`config.mk`:
```
export PLATFORM = asap7
export DESIGN_NAME = cajero_param
export DESIGN_NICKNAME = d
export VERILOG_FILES = /design/src/rtl/cajero_param.sv
export SDC_FILE = /design/constraint.sdc
export NUM_CORES = 1
export LEC_CHECK = 0
export ABC_AREA = 0
export CAP_MARGIN = 25
export CORE_ASPECT_RATIO = 0.5
export CORE_MARGIN = 3
export CORE_UTILIZATION = 30
export CORNER = BC
export CTS_BUF_LIST = BUFx4_ASAP7_75t_R BUFx8_ASAP7_75t_R BUFx16f_ASAP7_75t_R
export CTS_CLUSTER_SIZE = 10
export DETAILED_ROUTE_END_ITERATION = 10
export DONT_BUFFER_PORTS = 1
export REMOVE_ABC_BUFFERS = 1
export SYNTH_ARGS = -nofsm -noshare
export SYNTH_HDL_FRONTEND = slang
export SYNTH_SLANG_ARGS = --single-unit
```
`constraint.sdc`:
```
# times in ps, capacitances in fF
create_clock -name clk -period 520 [get_ports clk]
set_input_delay 78 -clock clk [delete_from_list [all_inputs] [get_ports clk]]
set_output_delay 78 -clock clk [all_outputs]
set_load 2 [all_outputs]
```
`src/rtl/cajero_param.sv`:
```
// Parametrised ATM transaction controller: card intake, positional PIN check with lockout,
// and withdrawal/deposit session against a registered balance. Optional macro: CAJERO_LIMITE_EN.
module cajero_param #(
   parameter int PIN_DIGITS    = 4,
   parameter int MONTO_W       = 16,
   parameter int BAL_W         = 64,
   parameter int MAX_INTENTOS  = 3,
   parameter int COMISION_VAL  = 1,
   parameter int BAL_INIT      = 15,
   parameter int LIMITE_RETIRO = 1000
) (
   input  logic                    clk,
   input  logic                    reset,
   input  logic                    TARJETA_RECIBIDA,
   input  logic                    TIPO_DE_TARJETA,
   input  logic [4*PIN_DIGITS-1:0] PIN,
   input  logic [3:0]              DIGITO,
   input  logic                    DIGITO_STB,
   input  logic                    TIPO_TRANS,
   input  logic [MONTO_W-1:0]      MONTO,
   input  logic                    MONTO_STB,
   output logic                    PIN_INCORRECTO,
   output logic                    ADVERTENCIA,
   output logic                    BLOQUEO,
   output logic                    ENTREGAR_DINERO,
   output logic                    BALANCE_ACTUALIZADO,
   output logic                    FONDOS_INSUFICIENTES,
   output logic                    COMISION,
   output logic                    LIMITE_EXCEDIDO,
   output logic [BAL_W-1:0]        BALANCE
);
   localparam int CNT_W  = $clog2(PIN_DIGITS + 1);
   localparam int FAIL_W = $clog2(MAX_INTENTOS + 1);
   localparam logic [BAL_W-1:0]  BAL_RST    = BAL_W'(BAL_INIT);
   localparam logic [BAL_W-1:0]  FEE        = BAL_W'(COMISION_VAL);
   localparam logic [FAIL_W-1:0] FAIL_AVISO = FAIL_W'(MAX_INTENTOS - 1);
   localparam logic [FAIL_W-1:0] FAIL_MAX   = FAIL_W'(MAX_INTENTOS);
   localparam logic [CNT_W-1:0]  CNT_LAST   = CNT_W'(PIN_DIGITS - 1);

   typedef enum logic [2:0] {
      ESPERA      = 3'd0,
      INGRESO_PIN = 3'd1,
      VERIFICA    = 3'd2,
      SESION      = 3'd3,
      BLOQUEADO   = 3'd4
   } estado_t;

   estado_t             state_r, state_s;
   logic [CNT_W-1:0]    dig_cnt_r, dig_cnt_s;
   logic                mism_r, mism_s;
   logic [FAIL_W-1:0]   fails_r, fails_s;
   logic                com_r, com_s;
   logic [BAL_W-1:0]    bal_r, bal_s;
   logic                pi_r, pi_s, ent_r, ent_s, act_r, act_s, fon_r, fon_s, lim_r, lim_s;
   logic                adv_r, blq_r;
   logic [4*PIN_DIGITS-1:0] pin_sh_s;
   logic [3:0]          nib_s;
   logic [BAL_W-1:0]    cost_s;
   logic [BAL_W:0]      dep_s;
`ifdef CAJERO_LIMITE_EN
   logic [MONTO_W:0]    acum_r, acum_s;
   logic [MONTO_W+1:0]  lim_sum_s;
`endif

   // Expected nibble: first digit entered is the most significant nibble of PIN.
   always_comb begin
      pin_sh_s = PIN << {dig_cnt_r, 2'b00};
      nib_s    = pin_sh_s[4*PIN_DIGITS-1 -: 4];
      cost_s   = BAL_W'(MONTO) + (com_r ? FEE : {BAL_W{1'b0}});
      dep_s    = {1'b0, bal_r} + (BAL_W + 1)'(MONTO);
`ifdef CAJERO_LIMITE_EN
      lim_sum_s = (MONTO_W + 2)'(acum_r) + (MONTO_W + 2)'(MONTO);
`endif
   end

   // Next-state and response logic.
   always_comb begin
      state_s   = state_r;
      dig_cnt_s = dig_cnt_r;
      mism_s    = mism_r;
      fails_s   = fails_r;
      com_s     = com_r;
      bal_s     = bal_r;
      pi_s      = 1'b0;
      ent_s     = 1'b0;
      act_s     = 1'b0;
      fon_s     = 1'b0;
      lim_s     = 1'b0;
`ifdef CAJERO_LIMITE_EN
      acum_s    = acum_r;
`endif
      case (state_r)
         ESPERA: begin
            if (TARJETA_RECIBIDA) begin
               state_s   = INGRESO_PIN;
               com_s     = TIPO_DE_TARJETA;
               dig_cnt_s = {CNT_W{1'b0}};
               mism_s    = 1'b0;
            end else begin
               com_s = 1'b0;
            end
         end
         INGRESO_PIN, VERIFICA, SESION: begin
            if (!TARJETA_RECIBIDA) begin
               // Card pulled: abandon partial work, keep the fail count.
               state_s   = ESPERA;
               dig_cnt_s = {CNT_W{1'b0}};
               mism_s    = 1'b0;
               com_s     = 1'b0;
            end else if (state_r == INGRESO_PIN) begin
               if (DIGITO_STB) begin
                  mism_s    = mism_r | (DIGITO != nib_s);
                  dig_cnt_s = dig_cnt_r + CNT_W'(1);
                  state_s   = (dig_cnt_r == CNT_LAST) ? VERIFICA : INGRESO_PIN;
               end else begin
                  state_s = INGRESO_PIN;
               end
            end else if (state_r == VERIFICA) begin
               dig_cnt_s = {CNT_W{1'b0}};
               mism_s    = 1'b0;
               if (!mism_r) begin
                  fails_s = {FAIL_W{1'b0}};
                  state_s = SESION;
`ifdef CAJERO_LIMITE_EN
                  acum_s  = {(MONTO_W + 1){1'b0}};
`endif
               end else begin
                  pi_s    = 1'b1;
                  fails_s = fails_r + FAIL_W'(1);
                  state_s = (fails_r == FAIL_AVISO) ? BLOQUEADO : INGRESO_PIN;
               end
            end else if (MONTO_STB) begin
               if (TIPO_TRANS) begin
`ifdef CAJERO_LIMITE_EN
                  if (lim_sum_s > (MONTO_W + 2)'(LIMITE_RETIRO)) begin
                     lim_s = 1'b1;
                  end else if (cost_s <= bal_r) begin
                     bal_s  = bal_r - cost_s;
                     ent_s  = 1'b1;
                     act_s  = 1'b1;
                     acum_s = lim_sum_s[MONTO_W:0];
                  end else begin
                     fon_s = 1'b1;
                  end
`else
                  if (cost_s <= bal_r) begin
                     bal_s = bal_r - cost_s;
                     ent_s = 1'b1;
                     act_s = 1'b1;
                  end else begin
                     fon_s = 1'b1;
                  end
`endif
               end else begin
                  bal_s = dep_s[BAL_W] ? {BAL_W{1'b1}} : dep_s[BAL_W-1:0];
                  act_s = 1'b1;
               end
            end else begin
               state_s = SESION;
            end
         end
         BLOQUEADO: begin
            state_s = BLOQUEADO;
         end
         default: begin
            state_s = ESPERA;
         end
      endcase
   end

   // State, balance and registered outputs.
   always_ff @(posedge clk or posedge reset) begin
      if (reset) begin
         state_r   <= ESPERA;
         dig_cnt_r <= {CNT_W{1'b0}};
         mism_r    <= 1'b0;
         fails_r   <= {FAIL_W{1'b0}};
         com_r     <= 1'b0;
         bal_r     <= BAL_RST;
         pi_r      <= 1'b0;
         ent_r     <= 1'b0;
         act_r     <= 1'b0;
         fon_r     <= 1'b0;
         lim_r     <= 1'b0;
         adv_r     <= 1'b0;
         blq_r     <= 1'b0;
`ifdef CAJERO_LIMITE_EN
         acum_r    <= {(MONTO_W + 1){1'b0}};
`endif
      end else begin
         state_r   <= state_s;
         dig_cnt_r <= dig_cnt_s;
         mism_r    <= mism_s;
         fails_r   <= fails_s;
         com_r     <= com_s;
         bal_r     <= bal_s;
         pi_r      <= pi_s;
         ent_r     <= ent_s;
         act_r     <= act_s;
         fon_r     <= fon_s;
         lim_r     <= lim_s;
         adv_r     <= (fails_s == FAIL_AVISO) && (state_s != BLOQUEADO);
         blq_r     <= (state_s == BLOQUEADO);
`ifdef CAJERO_LIMITE_EN
         acum_r    <= acum_s;
`endif
      end
   end

   assign PIN_INCORRECTO       = pi_r;
   assign ADVERTENCIA          = adv_r;
   assign BLOQUEO              = blq_r;
   assign ENTREGAR_DINERO      = ent_r;
   assign BALANCE_ACTUALIZADO  = act_r;
   assign FONDOS_INSUFICIENTES = fon_r;
   assign COMISION             = com_r;
   assign LIMITE_EXCEDIDO      = lim_r;
   assign BALANCE              = bal_r;
endmodule

```
==> run metrics, run 1 <==
Critical Path AT=roughly 500 ps; DP Wirelength=3161 µm; Initial Util=31.01%; Tmin final=465.9 ps; first-pass GRT wire length=between 6000 and 7000 µm; Comb power frac=25.7%; commonest non-fill, non-tap cell in the layout=INVx1; IO Port Bufs=0; CTS tree=built; Syn Std Cell Area=between 150 and 200 µm²; die span in y=21.88 µm; vias in the first global route=10850; switching power total=0.1523 mW; CP endpoint kind=flip-flop; Die X=37.75 µm; GR Util All Layers=roughly 6%; Max stage delay cell, worst path=DFFASRHQNx1; flops & latches, synth=79; # hold bufs at CTS=0; Compound-Gate Fraction of Synth Area=30.68%; Clk pwr share=39.0%; RSZ-0062 raised after global routing=no; critical path cell sequence=INVx2 > BUFx3 > AND5x2 > AND5x2 > AO21x1 > AND5x1 > AND4x1 > AO31x2 > AO211x2 > OAI21x1 > BUFx3 > AO21x1 > AO32x1 > AOI21x1; drt pass-1 iters=4; Worst Path Max Fanout=44; Num CTS Buffers=9; Reg power frac=35.4%; WP data required=550 ps; Peak VDD IR=1.580 mV; Final Hold Viols=0; Placer Congestion=0.5633; total power draw=approximately 0.46 mW; worst hold slack=roughly 34 ps; Site Rows=57; Worst Setup Path Type=flip-flop to flip-flop; outcome=completed; cells after synthesis=1301; static leakage=approximately 94 nW; area grow syn2layout=1.195%; core area=487.8 µm²; pre-CTS setup slack=50.54 ps; xor/xnor share of the synthesized area=about 7.3%; first-iteration detailed-routing DRC count=402; clk buf depth=2; n_diodes=0; Slew HR=roughly two fifths; max-slew violation count=0; die area=825.9 µm²; clock tree sinks=around 80; Adder-Cell Fraction of Synth Area=0.9639%; actual slew at the worst max-slew pin=between 150 and 200 ps; post-CTS setup buffer count=0; startpoint class of the critical path=flip-flop; Synth async-reset ratio=100.0%; largest family of logic cells by synthesized area=compound AO/OA/AOI/OAI gates; ys flop type=DFFASRHQNx1; FMAX=roughly 2.1 GHz; post-synthesis simple-gate area fraction=between 30% and 40%; final cell count without fillers=1434; dpl cells=1419; post_cts resized=0; Routed Antenna Nets=0; CTS root buf=BUFx8; final worst setup slack=54.13 ps; Area after DPL=151.0 µm²; Layout Skew=between 4 and 5 ps; TNS Setup=0 ps; sequential fraction of the synthesis area=19.80%; MaxCap Viol Count=0; switch share=32.83%; Filler Cells Inserted=2314; fin util=31.38%; Skew-Pair Late Insertion Delay=between 40 and 50 ps; syn_area_per_cell=~0.12 µm²; Post-Route WL=approximately 4200 µm; share of cells above drive strength 1=26.03%; most frequent cells in the layout=INVx1 (130), AO21x1 (110), DFFASRHQNx1 (79), TIEHIx1 (79), OR3x1 (72); largest net degree at the start of global routing=76; Vias=12690; Crit path largest cell delay=~57 ps; GRT overflow=0; PwrDens=3030 mW/mm²; Cell variety after synth=49; clock slew at reported path FFs=12 ps; # DRC=0; fin crit share=roughly nine tenths; Cell Int Power=slightly above 0.3 mW; Setup-failing EPs final=0; H-tree levels=3; post-route cell area=153.1 µm²; wire per inst=2.955 µm; Final #Nets=approximately 1300; HP Class=input pin to flip-flop; Yosys warning total=1; total I/O pin count=115; number of vias per cell=8.850
[cell type report]
type                            count  area, µm²  area share [%]
Clock buffer                       11      1.779           1.162
Tap cell                          143      4.170           2.724
Timing Repair Buffer               21      2.070           1.353
Clock inverter                      4     0.2770          0.1810
Inverter                          137      6.124           4.001
Sequential cell                    79      29.95           19.57
Tie cell                           80      3.499           2.286
Multi-Input combinational cell    959      105.2           68.73
[flip-flops by register name, indices dropped and copies added, names as in the netlist, 2 cells and up]
name       cells
BALANCE       64
dig_cnt_r      3
fails_r        2
state_r        2
[final timing paths]
check / cells past startpoint / from / end / slack [ps]
setup / recovery: 14 / COMISION / BALANCE[41] / 54
hold / removal: 1 / TARJETA_RECIBIDA / state_r[1] / 34
setup reg to reg: 14 / COMISION / BALANCE[41] / 54
hold reg to reg: 1 / BALANCE[3] / BALANCE[3] / 48
max in group asynchronous: 2 / reset / BALANCE[61] / 366
min in group asynchronous: 1 / reset / ENTREGAR_DINERO / 64
[worst max-delay path, delay by kind of cell, from the launching register on]
kind                   cells  cell delay (ps)
AOI/OAI and AO/OA          7              136
DFF                        1               57
and+or+nand+nor            4              145
buffers and inverters      3               76
[synthesized netlist by cell type (10+ instances only)]
master / count / area, µm²
INVx1: 131 / 5.730
NAND2x1: 57 / 4.986
OR4x1: 37 / 3.776
OA21x2: 48 / 4.899
XNOR2x2: 57 / 9.142
DFFASRHQNx1: 79 / 29.95
AND3x1: 63 / 5.511
NOR2x1: 39 / 3.412
AND5x1: 24 / 2.799
OR2x2: 30 / 2.624
XOR2x2: 10 / 1.604
AO221x1: 18 / 2.624
OA211x2: 47 / 5.482
AO32x1: 23 / 2.683
AOI21x1: 49 / 5.715
OR5x1: 21 / 2.449
AO22x1: 11 / 1.443
AO31x2: 11 / 2.566
OAI21x1: 43 / 5.016
AO21x1: 110 / 9.623
AND2x2: 60 / 5.249
AOI22x1: 10 / 1.458
OR3x1: 72 / 6.299
BUFx2: 104 / 7.582
AND4x1: 64 / 6.532
[routing by layer]
metal	routed length (µm)	track usage [%]	share of wire (%)
M7	0	0	0
M2	1515	12.77	36
M5	216	1.954	5.1
M6	0	0	0
M3	2153	12.45	51
M4	352	1.109	8.3
[power by group through the flow]
stage,Combinational (mW),Clock [mW],Sequential [mW]
after global placement,0.118,0,0.168
after detailed placement,0.118,0,0.168
after CTS,0.118,0.184,0.164
after floorplan,0.107,0,0.169
after global routing,0.124,0.190,0.164
final,0.119,0.181,0.164
[kinds of logic (layout without fill, tap and decap cells)]
kind of cell / Yosys count / after routing
AO/OA/AOI/OAI: 398 / 398
XOR/XNOR: 69 / 69
buffers and inverters: 261 / 173
flip-flops: 79 / 79
adder cells (fa/ha/maj): 10 / 10
other: 2 / 80
AND/OR/NAND/NOR: 482 / 482
(Power assumes the default switching activity.)
==> run 2, diff against run 1 <==
CELL_PAD_IN_SITES_DETAIL_PLACEMENT = 1   (was unset)
CELL_PAD_IN_SITES_GLOBAL_PLACEMENT = 1   (was unset)
PLACE_DENSITY = 0.62   (was unset)
==> run 2 against run 1 <==
Against the previous run:
- setup slack worse by 13 ps
- routed wire length up 9.9%
- cell count down 0.35%
- die area unchanged
- global-route usage up 0.62 points
- via count up 2.2%
- first-iteration DRC count down 16%
- maximum frequency down 2.7%
- largest cell class unchanged
- highest routed layer unchanged
==> run metrics, run 2 (same netlist as run 1, synthesis figures left out) <==
MaxCap Viol Count=0 (unchanged); H-tree levels=3 (unchanged); Tmin final=478.6 ps (+12.77 ps); Setup-failing EPs final=0 (unchanged); worst hold slack=32.35 ps (-1.429 ps); M2 Routed Length=1747 µm (+15%); routed wl M3=2351 µm (+9.2%); Filler Cells Inserted=2824 (+22%); total power draw=0.4783 mW (+3.1%); total I/O pin count=115 (unchanged); Initial Util=31.01% (unchanged); final cell count without fillers=1429 (-0.35%); # DRC=0 (unchanged); post_cts resized=0 (unchanged); Peak VDD IR=1.305 mV (-17%); fin crit share=92.05% (+2.5 points); Vias=12970 (+2.2%); number of flip-flops in the largest register=64 (unchanged); vias in the first global route=11790 (+8.7%); DP Wirelength=3502 µm (+11%); largest net degree at the start of global routing=76 (unchanged); Post-Route WL=4658 µm (+9.9%); Worst Path Max Fanout=32 (-27%); Worst Setup Path Type=flip-flop to flip-flop; R2R Setup Slk=41 ps (-13 ps); GRT overflow=0 (unchanged); dpl cells=1413 (-0.42%); fin util=31.32% (-0.057 points); actual slew at the worst max-slew pin=210.2 ps (+21.33 ps); GR Util All Layers=6.490% (+0.62 points); clk buf depth=2 (unchanged); commonest non-fill, non-tap cell in the layout=INVx1; HP Class=input pin to flip-flop; CTS root buf=BUFx8; Critical Path AT=519 ps (+22 ps); CP endpoint kind=flip-flop; share of cells above drive strength 1=25.74% (-0.29 points); Num CTS Buffers=9 (unchanged); CTS tree=built; Slew HR=34.31% (-6.7 points); Layout Skew=4.405 ps (-0.09373 ps); area grow syn2layout=1.012%; static leakage=93.62 nW (-0.41%); clock tree sinks=79 (unchanged); core area=487.8 µm² (unchanged); most frequent cells in the layout=INVx1 (130), AO21x1 (110), DFFASRHQNx1 (79), TIEHIx1 (79), OR3x1 (72); startpoint class of the critical path=flip-flop; RSZ-0062 raised after global routing=no; sequential standard cell area=29.95 µm² (unchanged); number of vias per cell=9.074 (+2.5%); die area=825.9 µm² (unchanged); Placer Congestion=0.5766 (+2.4%); FMAX=2.089 GHz (-2.7%); WP data required=560 ps (+10 ps); IO Port Bufs=0 (unchanged); PwrDens=3131 mW/mm² (+3.3%); Routed Antenna Nets=0 (unchanged); outcome=completed; clock slew at reported path FFs=14 ps (+2 ps); # hold bufs at CTS=0 (unchanged); post-CTS setup buffer count=0 (unchanged); n_diodes=0 (unchanged); wire per inst=3.260 µm (+10%); Final #Nets=1326 (-0.45%); first-pass GRT wire length=6912 µm (+9.6%); M4 routed WL=319 µm (-9.4%); Skew-Pair Late Insertion Delay=45 ps (about the same); drt pass-1 iters=4 (unchanged); max-slew violation count=0 (unchanged); Multi-input gate area=105.2 µm² (unchanged); Die X=37.75 µm (unchanged); first-iteration detailed-routing DRC count=336 (-16%); Final Hold Viols=0 (unchanged); Site Rows=57 (unchanged); die span in y=21.88 µm (unchanged)
run 2: changes by cell type in the layout (fill, tap and decap cells not counted), sizes merged:
cell	delta
BUF	-6
INV	+1
run 2: path summary, 6_finish.rpt:
path / endpoint / cells after the start / start
worst max-delay path: BALANCE[43] / 16 / BALANCE[0]
worst min-delay path: state_r[0] / 1 / TARJETA_RECIBIDA
worst max register to register: BALANCE[43] / 16 / BALANCE[0]
worst min register to register: BALANCE[14] / 1 / BALANCE[14]
max in group asynchronous: BALANCE[46] / 2 / reset
min in group asynchronous: BLOQUEO / 1 / reset
run 2: power breakdown:
part           switching [mW]  total [mW]  internal [mW]  leakage [nW]
clock                  0.0975       0.194         0.0966          1.88
combinational          0.0631       0.120         0.0572          82.5
sequential           0.000305       0.164          0.164          9.20
run 2: cell type report:
type / count / share of cell area, %
Clock buffer: 11 / 1.212
Clock inverter: 5 / 0.2577
Inverter: 137 / 4.008
Multi-Input combinational cell: 959 / 68.85
Sequential cell: 79 / 19.60
Tap cell: 143 / 2.729
Tie cell: 80 / 2.290
Timing Repair Buffer: 15 / 1.050
run 2: layer usage:
layer	global-route usage (%)	part of all wire, %	up-vias
M5	2.183	5.2	0
M3	13.84	50	745
M4	1.360	6.8	143
M2	13.92	38	7470
M6	0	0	0
M7	0	0	-
M1	-	-	4609
run 2: through the flow:
| stage | worst slack (ps) | cell area [µm²] | setup TNS, ps |
|---|---|---|---|
| after global routing | 30.65 | 152.8 | 0 |
| after floorplan | -80.38 | 144.8 | -2948 |
| after CTS | 63.16 | 152.8 | 0 |
| after detailed placement | 47.66 | 150.5 | 0 |
| final | 41.36 | 152.8 | 0 |
| after global placement | 50.31 | 150.5 | 0 |
run 2: worst max-delay path, stage by stage, from the launching register on:
cell	delay (ps)
DFFASRHQNx1	57
INVx1	30
OR3x1	35
FAx1	34
NOR2x1	15
AO31x2	19
MAJx2	22
AND5x1	21
OA31x2	22
AO21x2	23
AO211x2	21
OAI21x1	16
INVx4	26
BUFx6f	32
OA211x2	39
OA21x2	13
AO21x1	16
==> run 3, diff against run 2 <==
GPL_ROUTABILITY_DRIVEN = 0   (was unset)
clock period = 480 ps   (was 520 ps; I/O delays follow)
==> run 3 against run 2 <==
Against the previous run:
- core utilization increased by 0.18 points
- routed wire length increased by 0.73%
- setup slack got worse by 24 ps
- global-route usage about the same
- sequential cell count unchanged
- combinational power increased by 9%
==> run metrics, run 3 (same netlist as run 1, synthesis figures left out) <==
drt pass-1 iters=4 (unchanged); Peak VDD IR=1.554 mV (+19%); Final Hold Viols=0 (unchanged); total I/O pin count=115 (unchanged); Critical Path AT=494 ps (-24 ps); Worst Path Max Fanout=14 (-56%); commonest non-fill, non-tap cell in the layout=INVx1; routing usage on M3=13.86% (+0.025 points); static leakage=95.07 nW (+1.5%); clk buf depth=2 (unchanged); die span in y=21.88 µm (unchanged); Area after DPL=151.6 µm² (+0.70%); Worst Setup Path Type=flip-flop to flip-flop; Initial Util=31.01% (unchanged); fin crit share=96.38% (+4.3 points); first-iteration detailed-routing DRC count=286 (-15%); largest net degree at the start of global routing=76 (unchanged); first-pass GRT wire length=6885 µm (-0.39%); die area=825.9 µm² (unchanged); total power draw=0.5084 mW (+6.3%); delay-heaviest family, CP=simple AND/OR/NAND/NOR gates; RSZ-0062 raised after global routing=no; global routing's busiest layer=M3; Post-Route WL=4692 µm (+0.73%); area grow syn2layout=1.600%; FMAX=2.162 GHz (+3.5%); WP buf/inv=2 (-1); GR Layer Usage M4=1.323% (-0.036 points); vias in the first global route=11740 (-0.43%); wire per inst=3.263 µm (about the same); Num CTS Buffers=9 (unchanged); H-tree levels=3 (unchanged); Site Rows=57 (unchanged); Final #Nets=1336 (+0.75%); post_cts resized=0 (unchanged); number of flip-flops in the largest register=64 (unchanged); most frequent cells in the layout=INVx1 (130), AO21x1 (110), DFFASRHQNx1 (79), TIEHIx1 (79), OR3x1 (72); post-route cell area=153.7 µm² (+0.58%); HP Class=input pin to flip-flop; CTS root buf=BUFx8; GRT overflow=0 (unchanged); startpoint class of the critical path=flip-flop; GR Util All Layers=6.473% (-0.017 points); clock slew at reported path FFs=13 ps (about the same); Tmin final=462.6 ps (-16.00 ps); Layout Skew=4.477 ps (+0.07195 ps); Crit path largest cell delay=58 ps (about the same); DP Wirelength=3517 µm (+0.45%); Setup-failing EPs final=0 (unchanged); share of cells above drive strength 1=26.25% (+0.52 points); critical path cell sequence=INVx1 > NAND2x1 > FAx1 > OR2x2 > AO221x1 > AO31x2 > AO31x2 > AND4x1 > OAI21x1 > OR4x1 > AND2x2 > BUFx3 > NAND2x1 > OA222x2 > AND3x2; number of vias per cell=8.990 (-0.93%); WP data required=512 ps (-48 ps); Max stage delay cell, worst path=DFFASRHQNx1; clock tree sinks=79 (unchanged); PwrDens=3309 mW/mm² (+5.7%); # hold bufs at CTS=0 (unchanged); fin util=31.50% (+0.18 points); IO Port Bufs=0 (unchanged); Routed Antenna Nets=0 (unchanged); actual slew at the worst max-slew pin=176.1 ps (-34.12 ps); Skew-Pair Late Insertion Delay=46 ps (about the same); # DRC=0 (unchanged); n_diodes=0 (unchanged); max-slew violation count=0 (unchanged); Vias=12930 (-0.31%); core area=487.8 µm² (unchanged); Die X=37.75 µm (unchanged); CTS tree=built; M2 GRT Util=13.81% (-0.11 points); outcome=completed; post-CTS setup buffer count=0 (unchanged); Slew HR=44.97% (+11 points); CP endpoint kind=flip-flop; MaxCap Viol Count=0 (unchanged)
-- run 3: path summary, 6_finish.rpt --
check	from	to	slack, ps	cells after the start
worst max-delay path	BALANCE[0]	BALANCE[24]	17	15
worst min-delay path	TARJETA_RECIBIDA	state_r[1]	26	1
worst max register to register	BALANCE[0]	BALANCE[24]	17	15
max in group asynchronous	reset	BALANCE[49]	341	2
worst min register to register	BALANCE[14]	BALANCE[14]	48	1
min in group asynchronous	reset	ADVERTENCIA	32	1
-- run 3: worst reg2reg max path, stage delays in order, from the launching register on --
cell	delay, ps
DFFASRHQNx1	58
INVx1	19
NAND2x1	12
FAx1	29
OR2x2	22
AO221x1	22
AO31x2	19
AO31x2	23
AND4x1	35
OAI21x1	26
OR4x1	49
AND2x2	40
BUFx3	33
NAND2x1	16
OA222x2	28
AND3x2	20
-- run 3: metal layers --
metal	part of all wire (%)	wire length [µm]
M2	37	1732
M3	51	2384
M4	7.1	333
M5	5.1	238
M6	0	0
M7	0.085	4
-- run 3: stage by stage --
stage                     std cells  setup slack (ps)  TNS [ps]  hold slack (ps)
after floorplan                1255            -114.4     -5022            44.91
final                          1438             17.36         0            26.06
after global routing           1438             5.022         0            22.92
after CTS                      1438             21.25         0            22.81
after detailed placement       1423             23.77         0            47.64
after global placement         1423             27.69         0            46.87
-- run 3: area by class of cell --
| cell class | count | area [µm²] |
|---|---|---|
| Fill cell | 2781 | 334.2 |
| Timing Repair Buffer | 25 | 2.654 |
| Sequential cell | 79 | 29.95 |
| Tie cell | 80 | 3.499 |
| Tap cell | 143 | 4.170 |
| Multi-Input combinational cell | 959 | 105.2 |
| Inverter | 137 | 6.124 |
| Clock inverter | 5 | 0.4082 |
| Clock buffer | 10 | 1.677 |
-- run 3: power by group --
part           switching [mW]  internal [mW]
combinational          0.0686         0.0620
clock                   0.104         0.0958
sequential           0.000347          0.177
